**src/rtl/carregador_instrucoes.sv**
```systemverilog
// carregador_instrucoes: streams instruction words into one fixed-size slot of instruction memory.
// Define CARREGADOR_CHECKSUM_EN to require a trailing checksum word before completion.
module carregador_instrucoes #(
  parameter int DATA_WIDTH = 32,
  parameter int ADDR_WIDTH = 32,
  parameter int SLOT_SIZE = 200,
  parameter int NUM_SLOTS = 4,
  parameter int SLOT_BITS = 3,
  parameter int COUNT_BITS = 8
) (
  input  logic                  clock,
  input  logic                  reset,
  input  logic                  start,
  input  logic [SLOT_BITS-1:0]  slot,
  input  logic [COUNT_BITS-1:0] word_count,
  input  logic                  in_valid,
  input  logic [DATA_WIDTH-1:0] in_data,
  output logic                  in_ready,
  output logic                  mem_we,
  output logic [ADDR_WIDTH-1:0] mem_endereco,
  output logic [DATA_WIDTH-1:0] mem_data,
  output logic                  busy,
  output logic                  done,
  output logic                  erro
);
`ifdef CARREGADOR_CHECKSUM_EN
  typedef enum logic [1:0] {IDLE, LOAD, CHECK, FIM} state_t;
`else
  typedef enum logic [1:0] {IDLE, LOAD, FIM} state_t;
`endif
  state_t state, state_next;
  logic [ADDR_WIDTH-1:0] base;
  logic [COUNT_BITS-1:0] offset, remaining;
  logic start_ok, accept, xfer, last, sum_bad;
  assign start_ok = 32'(slot) < NUM_SLOTS && word_count != '0 && 32'(word_count) <= SLOT_SIZE;
  assign accept = state == IDLE && start && start_ok;
  assign xfer = in_valid && in_ready;
  assign last = remaining == COUNT_BITS'(1);
`ifdef CARREGADOR_CHECKSUM_EN
  logic [DATA_WIDTH-1:0] sum;
  assign sum_bad = state == CHECK && xfer && in_data != sum;
  always_ff @(posedge clock) begin
    if (reset) sum <= '0;
    else if (accept) sum <= '0;
    else if (state == LOAD && xfer) sum <= sum + in_data;
  end
`else
  assign sum_bad = 1'b0;
`endif
  always_ff @(posedge clock) begin
    if (reset) state <= IDLE;
    else state <= state_next;
  end
  always_comb begin
    state_next = state;
    case (state)
      IDLE: state_next = accept ? LOAD : IDLE;
`ifdef CARREGADOR_CHECKSUM_EN
      LOAD: state_next = xfer && last ? CHECK : LOAD;
      CHECK: state_next = xfer ? (sum_bad ? IDLE : FIM) : CHECK;
`else
      LOAD: state_next = xfer && last ? FIM : LOAD;
`endif
      default: state_next = IDLE;
    endcase
  end
  always_comb begin
`ifdef CARREGADOR_CHECKSUM_EN
    in_ready = state == LOAD || state == CHECK;
`else
    in_ready = state == LOAD;
`endif
    busy = in_ready;
    done = state == FIM;
  end
  // Writes are registered: address and data appear the cycle after acceptance.
  always_ff @(posedge clock) begin
    if (reset) begin
      mem_we <= 1'b0;
      mem_endereco <= '0;
      mem_data <= '0;
      erro <= 1'b0;
      base <= '0;
      offset <= '0;
      remaining <= '0;
    end else begin
      mem_we <= state == LOAD && xfer;
      erro <= (state == IDLE && start && !start_ok) || sum_bad;
      if (accept) begin
        base <= ADDR_WIDTH'(slot) * ADDR_WIDTH'(SLOT_SIZE);
        remaining <= word_count;
        offset <= '0;
      end
      if (state == LOAD && xfer) begin
        mem_endereco <= base + ADDR_WIDTH'(offset);
        mem_data <= in_data;
        offset <= offset + COUNT_BITS'(1);
        remaining <= remaining - COUNT_BITS'(1);
      end
    end
  end
endmodule

```
**config.mk**
```make
export PLATFORM = ihp-sg13g2
export DESIGN_NAME = carregador_instrucoes
export DESIGN_NICKNAME = d
export VERILOG_FILES = /design/src/rtl/carregador_instrucoes.sv
export SDC_FILE = /design/constraint.sdc
export NUM_CORES = 1
export LEC_CHECK = 0
export ABC_AREA = 0
export BUFFER_PORTS_ARGS = -buffer_cell sg13g2_buf_2
export CAP_MARGIN = 0
export CELL_PAD_IN_SITES_DETAIL_PLACEMENT = 0
export CELL_PAD_IN_SITES_GLOBAL_PLACEMENT = 1
export CORE_MARGIN = 17
export CORE_UTILIZATION = 44
export DETAILED_ROUTE_END_ITERATION = 6
export HOLD_SLACK_MARGIN = 0.08
export PLACE_DENSITY = 0.95
export RECOVER_POWER = 50
export SLEW_MARGIN = 25
export SYNTH_ARGS = -nofsm -noshare
export SYNTH_HDL_FRONTEND = slang
export SYNTH_SLANG_ARGS = --single-unit
```
**constraint.sdc**
```tcl
create_clock -name clock -period 3.05 [get_ports clock]
set_input_delay 0.61 -clock clock [delete_from_list [all_inputs] [get_ports clock]]
set_output_delay 0.61 -clock clock [all_outputs]
set_load 0.01 [all_outputs]
```
==> summary.md, run 1 <==
| Metric | Value |
|---|---|
| Grt Metal3 use | 10.9% |
| Slew @ Worst Pin | between 0.3 and 0.4 ns |
| Register share of total power | between 60% and 70% |
| Static leakage | approximately 400 nW |
| Synth top area share | 54.0% |
| Starting Density | between 40% and 50% |
| DRT Pass-1 Iters | 4 |
| Core area | 14100 um^2 |
| CP Cell Sequence | buf_2, nor4_1, a221oi_1, nor4_2, buf_1, buf_1, buf_1, nand3b_1, a21oi_1 |
| Setup_tns | 0 ns |
| Critical Path End Type | register |
| CP dominant cell by count | buf_1 |
| Clk pwr share | a little under a third |
| Largest family of logic cells by synthesized area | simple AND/OR/NAND/NOR gates |
| Max-Cap Viols | 0 |
| Via Count | a little over 3k |
| Mapped cell area | around 6400 um^2 |
| Synth cell types | 28 |
| Port bufs | 95 |
| CP bufs+invs | 4 |
| Die height | 155 um |
| Die Footprint | between 20000 and 25000 um^2 |
| Final worst-path cycle share | ~60% |
| Hpwl dp | just over 10000 um |
| Global route hottest layer | Metal2 |
| Post-route ant nets | 0 |
| GRT Total Usage | ~7% |
| Largest net degree at the start of global routing | 17 |
| Final setup fails | 0 |
| Peak supply drop | 3.10 mV |
| Final hold slack | between 0.2 and 0.3 ns |
| PwrDens | 257 nW/um^2 |
| Clock Sinks | between 70 and 80 |
| Hold crit path type | reg -> reg |
| Count leader, synth | nand2_1 |
| Initial drt markers | 145 |
| Top FF cell, synth | dfrbpq_1 |
| Seq/Total Area, Yosys | 54.0% |
| TritonCTS Buffers | 17 |
| Syn Inst Count | about 410 |
| N_taps | 0 |
| Io pins | between 100 and 150 |
| Max Buffers Root-to-Sink | 2 |
| Crit path max fanout | 8 |
| H-tree depth | 4 |
| Final WS setup | between 1 and 1.5 ns |
| GRT overflow | 0 |
| Global-route wire length before repair | between 15000 and 20000 um |
| Root buffer cell | buf_4 |
| TritonCTS clock tree | built |
| Worst EP required | 3.24 ns |
| Critical path arrival | ~2.1 ns |
| WL per Instance | ~20 um |
| Crit path kind | in -> reg |
| Ranking of synthesized cells by area | dfrbpq_1 (54%), nand2_1 (9.6%), a21oi_1 (8.7%) |
| Syn avg cell area | 15.6 um^2 |
| Net Sw Frac | ~17% |
| Die width | ~150 um |
| Metal2 usage | between 10% and 20% |
| Fillers | 817 |
| Final net count | ~650 |
| Slowest CP cell | nor4_2 |
| Mean number of vias per cell | just over 5 |
| Syn-to-layout area delta | 26.7% |
| Clock Latency Late Sink | approximately 0.33 ns |
| CTS-repair resized insts | 0 |
| Reg2reg setup slack | 1.56 ns |
| Antenna diode count | 0 |
| Status | finished with violations |
| Final min period | ~1.9 ns |
| Register area | around 3500 um^2 |
| DP Worst Slack | ~0.93 ns |
| Clock transition at path regs | approximately 0.03 ns |
| Max frequency | around 530 MHz |
| Post-synthesis mux area share | 0% |
| RSZ-0062 raised after global routing | false |
| Slew HR | between 80% and 90% |
| Startpoint types | input port |
| Crit path largest cell delay | between 0.2 and 0.25 ns |
| Sw Pwr | around 0.00035 W |
| Max-fanout violation count | 1 |
| Antenna violations before repair | 0 |
| Final hold violation count | 0 |
| Number of synthesized register bits | a little over 70 |
| Setup Fix Bufs, Post-CTS | 0 |
| Site Rows | 31 |
| Pint | between 0.0015 and 0.002 W |
| Compound-Gate Fraction of Synth Area | approximately an eighth |
| Yosys warnings | 1 |
| Metal4 global-route usage | 0% |
| Drc violations | 0 |
| Simple logic cell fraction of the synthesized area | a little under a quarter |
| Top cells by count, synth | nand2_1 (85), dfrbpq_1 (71), a21oi_1 (62) |
| GP Congestion | around 0.52 |
| Logic pwr share | approximately 6.4% |
| Area of the multi-input gates | between 2000 and 3000 um^2 |
| Xor/xnor share of the synthesized area | 2.70% |
| Final Skew | about 0.0043 ns |
| Delay-heaviest family, CP | buffers and inverters |
| Detailed Route WL | roughly 12000 um |
| Final Max Tran Viols | 0 |
| Synth area leader | dfrbpq_1 |
| CTS Hold Bufs | 0 |
| Share of layout cells above drive strength 1 | 10.7% |
| Failing checks | max-fanout violations |
| Vias in the first global route | between 3k and 4k |
==> kinds of logic (layout without fill, tap and decap cells) <==
logic type,after synthesis,count (layout)
and+or+nand+nor,183,183
buffers and inverters,58,162
DFF,71,71
AOI/OAI and AO/OA,88,88
other,2,91
xor gates and xnor gates,12,12
==> layout make-up <==
cell class                      instances  area share, %
Clock buffer                           17           4.80
Timing Repair Buffer                  127           12.3
Clock inverter                          9          0.600
Tie cell                               91           8.09
Multi-Input combinational cell        283           30.9
Inverter                                9          0.600
Sequential cell                        71           42.6
==> sequential cells by signal, summed over array words and instances (netlist names) <==
| name | cells |
|---|---|
| erro | 1 |
| offset | 8 |
| state | 2 |
| remaining | 8 |
| mem_we | 1 |
| mem_data | 32 |
| base | 7 |
| mem_endereco | 12 |
==> worst paths after layout <==
check,startpoint,endpoint,cells past startpoint
max,word_count[5],base[8],9
min,mem_data[30],mem_data[30],2
max reg2reg,state[1],base[8],8
min reg2reg,mem_data[30],mem_data[30],2
==> layout by cell type (no fill, tap or decap) <==
cell type	synthesis	routed
nand2_1	85	85
buf_1	44	80
dfrbpq_1	71	71
tiehi	1	71
a21oi_1	62	62
buf_2	5	47
nor2_1	27	27
tielo	1	20
nor3_1	19	19
inv_1	9	18
o21ai_1	17	17
buf_8	0	16
nor2b_1	9	9
nand3_1	9	9
xnor2_1	9	9
and2_1	8	8
nor4_1	4	5
a22oi_1	5	5
nand2b_1	5	5
nand3b_1	4	4
a221oi_1	4	4
or2_1	4	4
xor2_1	3	3
and4_1	2	2
nand4_1	2	2
and3_1	1	1
nor4_2	2	1
or3_1	1	1
or4_1	1	1
buf_4	0	1
==> power by group through the flow <==
stage                     clock network (W)  registers, W   logic, W
final                              0.000657       0.00131   0.000135
after CTS                          0.000672       0.00131   0.000137
after global routing               0.000709       0.00131   0.000152
after floorplan                           0       0.00132  0.0000857
after global placement                    0       0.00132   0.000134
after detailed placement                  0       0.00132   0.000137
==> per-stage QoR <==
step / power, W / utilization, % / cells / cell area (um^2)
2_1_floorplan: 0.00141 / - / 503 / 7090
3_3_place_gp: 0.00146 / 55.4 / 581 / 7820
3_5_place_dp: 0.00146 / 55.4 / 581 / 7820
4_1_cts: 0.00212 / 58.5 / 607 / 8260
5_1_grt: 0.00217 / 57.8 / 607 / 8160
6_report: 0.00210 / 57.8 / 607 / 8160
==> metal layers <==
layer | wire, um | share of wire (%)
Metal2 | 7090 | 57
Metal3 | 5230 | 42
Metal4 | 122 | 0.98
Metal5 | 0 | 0
==> worst register-to-register path, stage delays in order (launching register included) <==
cell and delay [ns]:
dfrbpq_1 0.21, nor2_1 0.07, nand2_1 0.10, nor4_2 0.19
buf_1 0.20, buf_1 0.18, buf_1 0.16, nand3b_1 0.13
a21oi_1 0.11
Note: power is estimated with default switching activity, not from simulation.
==> run 2, diff against run 1 <==
Settings changed: CORE_UTILIZATION 44 to 40, PLACE_DENSITY 0.95 to 0.89.
Clock period 3.05 ns to 1.9 ns, I/O delays scaled along.
==> run 2 against run 1 <==
The run still ends with max-fanout violations unresolved. Die area is 7.8% higher. Register-to-register slack worse by 1.0 ns. Worst hold slack worse by 0.081 ns. Cell count is 0.49% higher. Clock skew is 0.0055 ns higher. Utilization is 5.8 points lower. First-iteration DRC count is 1.4% lower. Design area is 0.38% higher. Highest routed layer is now Metal5. Via count is 1.3% lower. Total power is 61% higher. Global-route usage is 0.22 points lower. Routed wire length is 1.9% higher.
==> summary.md, run 2 (synthesis results as in run 1) <==
| Metric | Value |
|---|---|
| Slowest CP cell | nor4_2 |
| Clock Latency Late Sink | 0.33 ns (about the same) |
| Vias in the first global route | 3211 (+3.4%) |
| DRT Pass-1 Iters | 4 (unchanged) |
| Setup Fix Bufs, Post-CTS | 0 (unchanged) |
| Status | finished with violations |
| CP bufs+invs | 3 (-1) |
| Startpoint types | input port |
| Clock Sinks | 71 (unchanged) |
| DP Worst Slack | 0.210 ns (-0.724 ns) |
| PwrDens | 412 nW/um^2 (+60%) |
| Port bufs | 95 (unchanged) |
| CP Cell Sequence | buf_1, nor4_1, a221oi_1, nor4_2, buf_1, buf_1, nand3b_1, a21oi_1 |
| Slew HR | 88.2% (+2.7 points) |
| GP Congestion | 0.511 (-1.9%) |
| Initial drt markers | 143 (-1.4%) |
| Antenna violations before repair | 0 (unchanged) |
| Die width | 161 um (+3.8%) |
| Drc violations | 0 (unchanged) |
| Root buffer cell | buf_4 |
| Clock transition at path regs | 0.03 ns (about the same) |
| Crit path largest cell delay | 0.28 ns (+0.05 ns) |
| GRT overflow | 0 (unchanged) |
| Setup_tns | 0 ns (unchanged) |
| Die Footprint | 25900 um^2 (+7.8%) |
| Final net count | 650 (+0.46%) |
| Crit path kind | in -> reg |
| Static leakage | 494 nW (+23%) |
| Die height | 161 um (+3.8%) |
| TritonCTS Buffers | 17 (unchanged) |
| Max-fanout violation count | 1 (unchanged) |
| Area of the multi-input gates | 2520 um^2 (unchanged) |
| Cell count after placement | 584 (+0.52%) |
| Core Util, Final | 52.0% (-5.8 points) |
| Worst Reg2Reg Path Length in Cells | 7 (-1) |
| Failing checks | max-fanout violations |
| Max frequency | roughly 670 MHz |
| Hold path depth | 3 (+1) |
| Fillers | 963 (+18%) |
| Max reg flops | 32 (unchanged) |
| Worst EP required | 2.11 ns (-1.13 ns) |
| Final Max Tran Viols | 0 (unchanged) |
| GRT Total Usage | 6.76% (-0.22 points) |
| Hold crit path type | in -> reg |
| Final worst-path cycle share | 78.6% |
| Hpwl dp | 10200 um (-0.19%) |
| Crit path max fanout | 8 (unchanged) |
| Biggest register | mem_data |
| Site Rows | 33 (+6.5%) |
| WP depth | 8 (-1) |
| Post-route ant nets | 0 (unchanged) |
| CTS Hold Bufs | 0 (unchanged) |
| Final WS setup | 0.406 ns (-0.773 ns) |
| Most frequent cells in the layout | nand2_1 (85), buf_1 (81), dfrbpq_1 (71), tiehi (71), a21oi_1 (62) |
| Most common cell after layout, fill and taps aside | nand2_1 |
| Register area | 3480 um^2 (unchanged) |
| CP dominant cell by count | buf_1 |
| Tot Pwr | 0.00337 W (+61%) |
| Regs by FF count | mem_data (32), mem_endereco (12) |
| Max-Cap Viols | 0 (unchanged) |
| H-tree depth | 4 (unchanged) |
| Final setup fails | 0 (unchanged) |
| Peak supply drop | 5.47 mV (+76%) |
| Mean number of vias per cell | 5.01 (-1.8%) |
| Max Buffers Root-to-Sink | 2 (unchanged) |
| Global-route wire length before repair | 20200 um (+3.5%) |
| Largest net degree at the start of global routing | 17 (unchanged) |
| Io pins | 116 (unchanged) |
| Final Skew | 0.00979 ns (+0.00545 ns) |
| Starting Density | 40.9% (-4.7 points) |
| N_taps | 0 (unchanged) |
| Final Non-Filler Cells | 610 (+0.49%) |
| Antenna diode count | 0 (unchanged) |
| Detailed Route WL | 12700 um (+1.9%) |
| Core area | 15700 um^2 (+12%) |
| Final min period | approximately 1.5 ns |
| WL per Instance | 20.8 um (+1.4%) |
| Via Count | 3054 (-1.3%) |
| Slew @ Worst Pin | 0.297 ns (-0.0686 ns) |
| Critical Path End Type | register |
| TritonCTS clock tree | built |
| CTS-repair resized insts | 0 (unchanged) |
| Syn-to-layout area delta | 27.2% |
| Critical path arrival | 1.70 ns (-0.36 ns) |
| Share of layout cells above drive strength 1 | 11.0% (+0.28 points) |
| RSZ-0062 raised after global routing | false |
| Delay-heaviest family, CP | simple AND/OR/NAND/NOR gates |
| Final hold violation count | 0 (unchanged) |
[run 2: cell count changes in the layout (fill, tap and decap cells not counted), sizes merged]
cell | previous run | this run
buf | 144 | 147
[run 2: tightest hold or removal path, cell delays in order]
cell	delay (ns)
buf_2	0.06
nand2_1	0.03
a21oi_1	0.05
[run 2: worst paths after layout]
path | startpoint | end | slack [ns]
max | word_count[4] | base[8] | 0.41
min | in_data[26] | mem_data[26] | 0.21
max reg2reg | state[0] | offset[5] | 0.52
min reg2reg | mem_data[30] | mem_data[30] | 0.29
[run 2: through the flow]
| step | cell area [um^2] | hold WS, ns |
|---|---|---|
| final | 8190 | 0.212 |
| after global placement | 7850 | 0.284 |
| after global routing | 8190 | 0.179 |
| after CTS | 8290 | 0.202 |
| after detailed placement | 7850 | 0.290 |
| after floorplan | 7090 | 0.275 |
[run 2: power by group]
part           internal [W]  switching (W)
sequential          0.00208      0.0000205
clock              0.000648       0.000406
combinational     0.0000843       0.000135
[run 2: per-layer routing]
metal,vias to the layer above,track usage [%],routed length [um]
Metal5,-,0,6
Metal4,2,0.0877,93
Metal1,1715,-,-
Metal3,25,10.6,5390
Metal2,1312,17.1,7180
[run 2: final cells by class]
class,instances,share of cell area [%]
clock inverter,9,0.598
clock buffer,17,4.79
sequential,71,42.5
multi-input combinational,283,30.8
inverter,9,0.598
tie,91,8.06
timing repair buffer,130,12.7
==> run 3, diff against run 2 <==
Clock period 1.9 ns to 1.4 ns, I/O delays scaled along.
==> run 3 against run 2 <==
The flow still finishes with violations (max-fanout violations). First-iteration DRC count is 22% lower. Non-clock buffer count grew 15. Critical path depth is the same. Total power rose by 36%. Clock skew fell by 0.0028 ns. Combinational power grew 44%. Worst hold slack lost 0.092 ns. Cell count up 2.5%. Critical path type is now reg -> reg.
==> summary.md, run 3 (synthesis results as in run 1) <==
| Metric | Value |
|---|---|
| CTS Hold Bufs | 0 (unchanged) |
| Hpwl dp | 10600 um (+4.0%) |
| Die width | 161 um (unchanged) |
| Final Max Tran Viols | 0 (unchanged) |
| Regs by FF count | mem_data (32), mem_endereco (12) |
| GRT overflow | 0 (unchanged) |
| Final net count | 665 (+2.3%) |
| Slew @ Worst Pin | 0.280 ns (-0.0164 ns) |
| Final worst-path cycle share | 88.0% |
| Biggest register | mem_data |
| Status | finished with violations |
| Max Buffers Root-to-Sink | 2 (unchanged) |
| Core area | 15700 um^2 (unchanged) |
| GRT Total Usage | 6.82% (+0.061 points) |
| Clock transition at path regs | 0.03 ns (about the same) |
| PwrDens | 549 nW/um^2 (+33%) |
| Max reg flops | 32 (unchanged) |
| Site Rows | 33 (unchanged) |
| TritonCTS clock tree | built |
| Antenna violations before repair | 0 (unchanged) |
| Post-route ant nets | 0 (unchanged) |
| Detailed Route WL | 12800 um (+1.2%) |
| Final WS setup | 0.168 ns (-0.238 ns) |
| Worst Reg2Reg Path Length in Cells | 8 (+1) |
| Critical path arrival | 1.44 ns (-0.26 ns) |
| DP Worst Slack | -0.113 ns (-0.323 ns) |
| Final non-filler cell area | 8350 um^2 (+1.9%) |
| Die height | 161 um (unchanged) |
| Startpoint types | register |
| Die Footprint | 25900 um^2 (unchanged) |
| Share of layout cells above drive strength 1 | 12.2% (+1.2 points) |
| Worst reg2reg path startpoint | state[1] |
| Final min period | between 1 and 1.5 ns |
| Static leakage | 489 nW (-0.85%) |
| Peak supply drop | 10.4 mV (+90%) |
| Global-route wire length before repair | 20600 um (+1.5%) |
| Syn-to-layout area delta | 29.6% |
| Final Non-Filler Cells | 625 (+2.5%) |
| Final Skew | 0.00702 ns (-0.00276 ns) |
| Mean number of vias per cell | 4.93 (-1.5%) |
| Max-fanout violation count | 1 (unchanged) |
| RR Endpoint | remaining[7] |
| Post-DP Area | 7990 um^2 (+1.7%) |
| GP Congestion | 0.506 (-0.80%) |
| Final hold violation count | 0 (unchanged) |
| Slew HR | 88.8% (+0.66 points) |
| Via Count | 3081 (+0.88%) |
| Hold crit path type | in -> reg |
| Reg2reg setup slack | 0.17 ns (-0.35 ns) |
| Io pins | 116 (unchanged) |
| H-tree depth | 4 (unchanged) |
| Drc violations | 0 (unchanged) |
| Cell count after placement | 598 (+2.4%) |
| Crit path capture | remaining[7] |
| Final setup fails | 0 (unchanged) |
| WL per Instance | 20.5 um (-1.3%) |
| Clock Latency Late Sink | 0.33 ns (about the same) |
| Failing checks | max-fanout violations |
| RSZ-0062 raised after global routing | false |
| N_taps | 0 (unchanged) |
| Max-Cap Viols | 0 (unchanged) |
| Max frequency | between 800 and 900 MHz |
| DRT Pass-1 Iters | 4 (unchanged) |
| Vias in the first global route | 3248 (+1.2%) |
| TritonCTS Buffers | 17 (unchanged) |
| Root buffer cell | buf_4 |
| Worst EP required | 1.61 ns (-0.50 ns) |
| Crit path max fanout | 6 (-2) |
| Worst setup path startpoint | state[1] |
| Crit path kind | reg -> reg |
| Critical Path End Type | register |
| Largest net degree at the start of global routing | 17 (unchanged) |
| Tot Pwr | 0.00459 W (+36%) |
| Starting Density | 40.9% (unchanged) |
| Most common cell after layout, fill and taps aside | buf_1 |
| Most frequent cells in the layout | buf_1 (89), nand2_1 (85), dfrbpq_1 (71), tiehi (71), a21oi_1 (62) |
| Clock Sinks | 71 (unchanged) |
| Antenna diode count | 0 (unchanged) |
| Port bufs | 95 (unchanged) |
| Initial drt markers | 112 (-22%) |
==> run 3: cell types whose count changed in the layout (fill, tap and decap cells not counted) <==
cell,previous run,this run
buf_1,81,89
buf_2,48,54
buf_8,16,18
and2_1,8,7
and2_2,0,1
buf_4,2,1
nor4_1,5,4
nor4_2,1,2
==> run 3: area by class of cell <==
| type | count | area (um^2) |
|---|---|---|
| Sequential cell | 71 | 3480 |
| Inverter | 9 | 49.0 |
| Clock buffer | 17 | 392 |
| Tie cell | 91 | 660 |
| Fill cell | 955 | 7400 |
| Multi-Input combinational cell | 283 | 2540 |
| Timing Repair Buffer | 145 | 1180 |
| Clock inverter | 9 | 49.0 |
==> run 3: power by group <==
part | internal (W) | total [W] | switching [W]
Clock | 0.000878 | 0.00142 | 0.000539
Combinational | 0.000125 | 0.000316 | 0.000191
Sequential | 0.00282 | 0.00285 | 0.0000276
==> run 3: layer usage <==
layer / GRT usage (%) / share of wire, % / wire (um) / up-vias
Metal1: - / - / - / 1749
Metal2: 17.5 / 57 / 7270 / 1316
Metal3: 10.6 / 43 / 5500 / 16
Metal4: 0 / 0.40 / 51 / 0
Metal5: 0 / 0 / 0 / -
==> run 3: what timing repair did <==
item / in CTS / in global routing
endpoints found under the setup margin: 7 / 9
gates resized for setup: 0 / 3
pin swaps: 0 / 0
setup buffers: 1 / 0
==> run 3: worst max-delay path, stage by stage, from the launching register on <==
cell	delay [ns]
dfrbpq_1	0.21
nand3b_1	0.18
buf_1	0.15
buf_1	0.12
nor2_1	0.09
nor2b_1	0.16
nor3_1	0.06
a221oi_1	0.09
nor2_1	0.06
==> run 3: how the worst min path moves through the flow <==
| stage | start | to | cells past startpoint | slack (ns) |
|---|---|---|---|---|
| floorplan | remaining[6] | remaining[6] | 2 | 0.28 |
| global placement | mem_data[21] | mem_data[21] | 2 | 0.28 |
| detailed placement | mem_data[26] | mem_data[26] | 2 | 0.29 |
| CTS | in_data[2] | mem_data[2] | 3 | 0.11 |
| global route | in_data[1] | mem_data[1] | 3 | 0.09 |
| finish | in_data[2] | mem_data[2] | 3 | 0.12 |
==> run 3: metrics by stage <==
step                hold WS (ns)  setup TNS [ns]  util, %
finish                     0.120               0     53.0
global route              0.0905               0     53.0
CTS                        0.107               0     53.6
detailed placement         0.290           -1.45     50.7
global placement           0.285               0     50.7
floorplan                  0.275               0        -
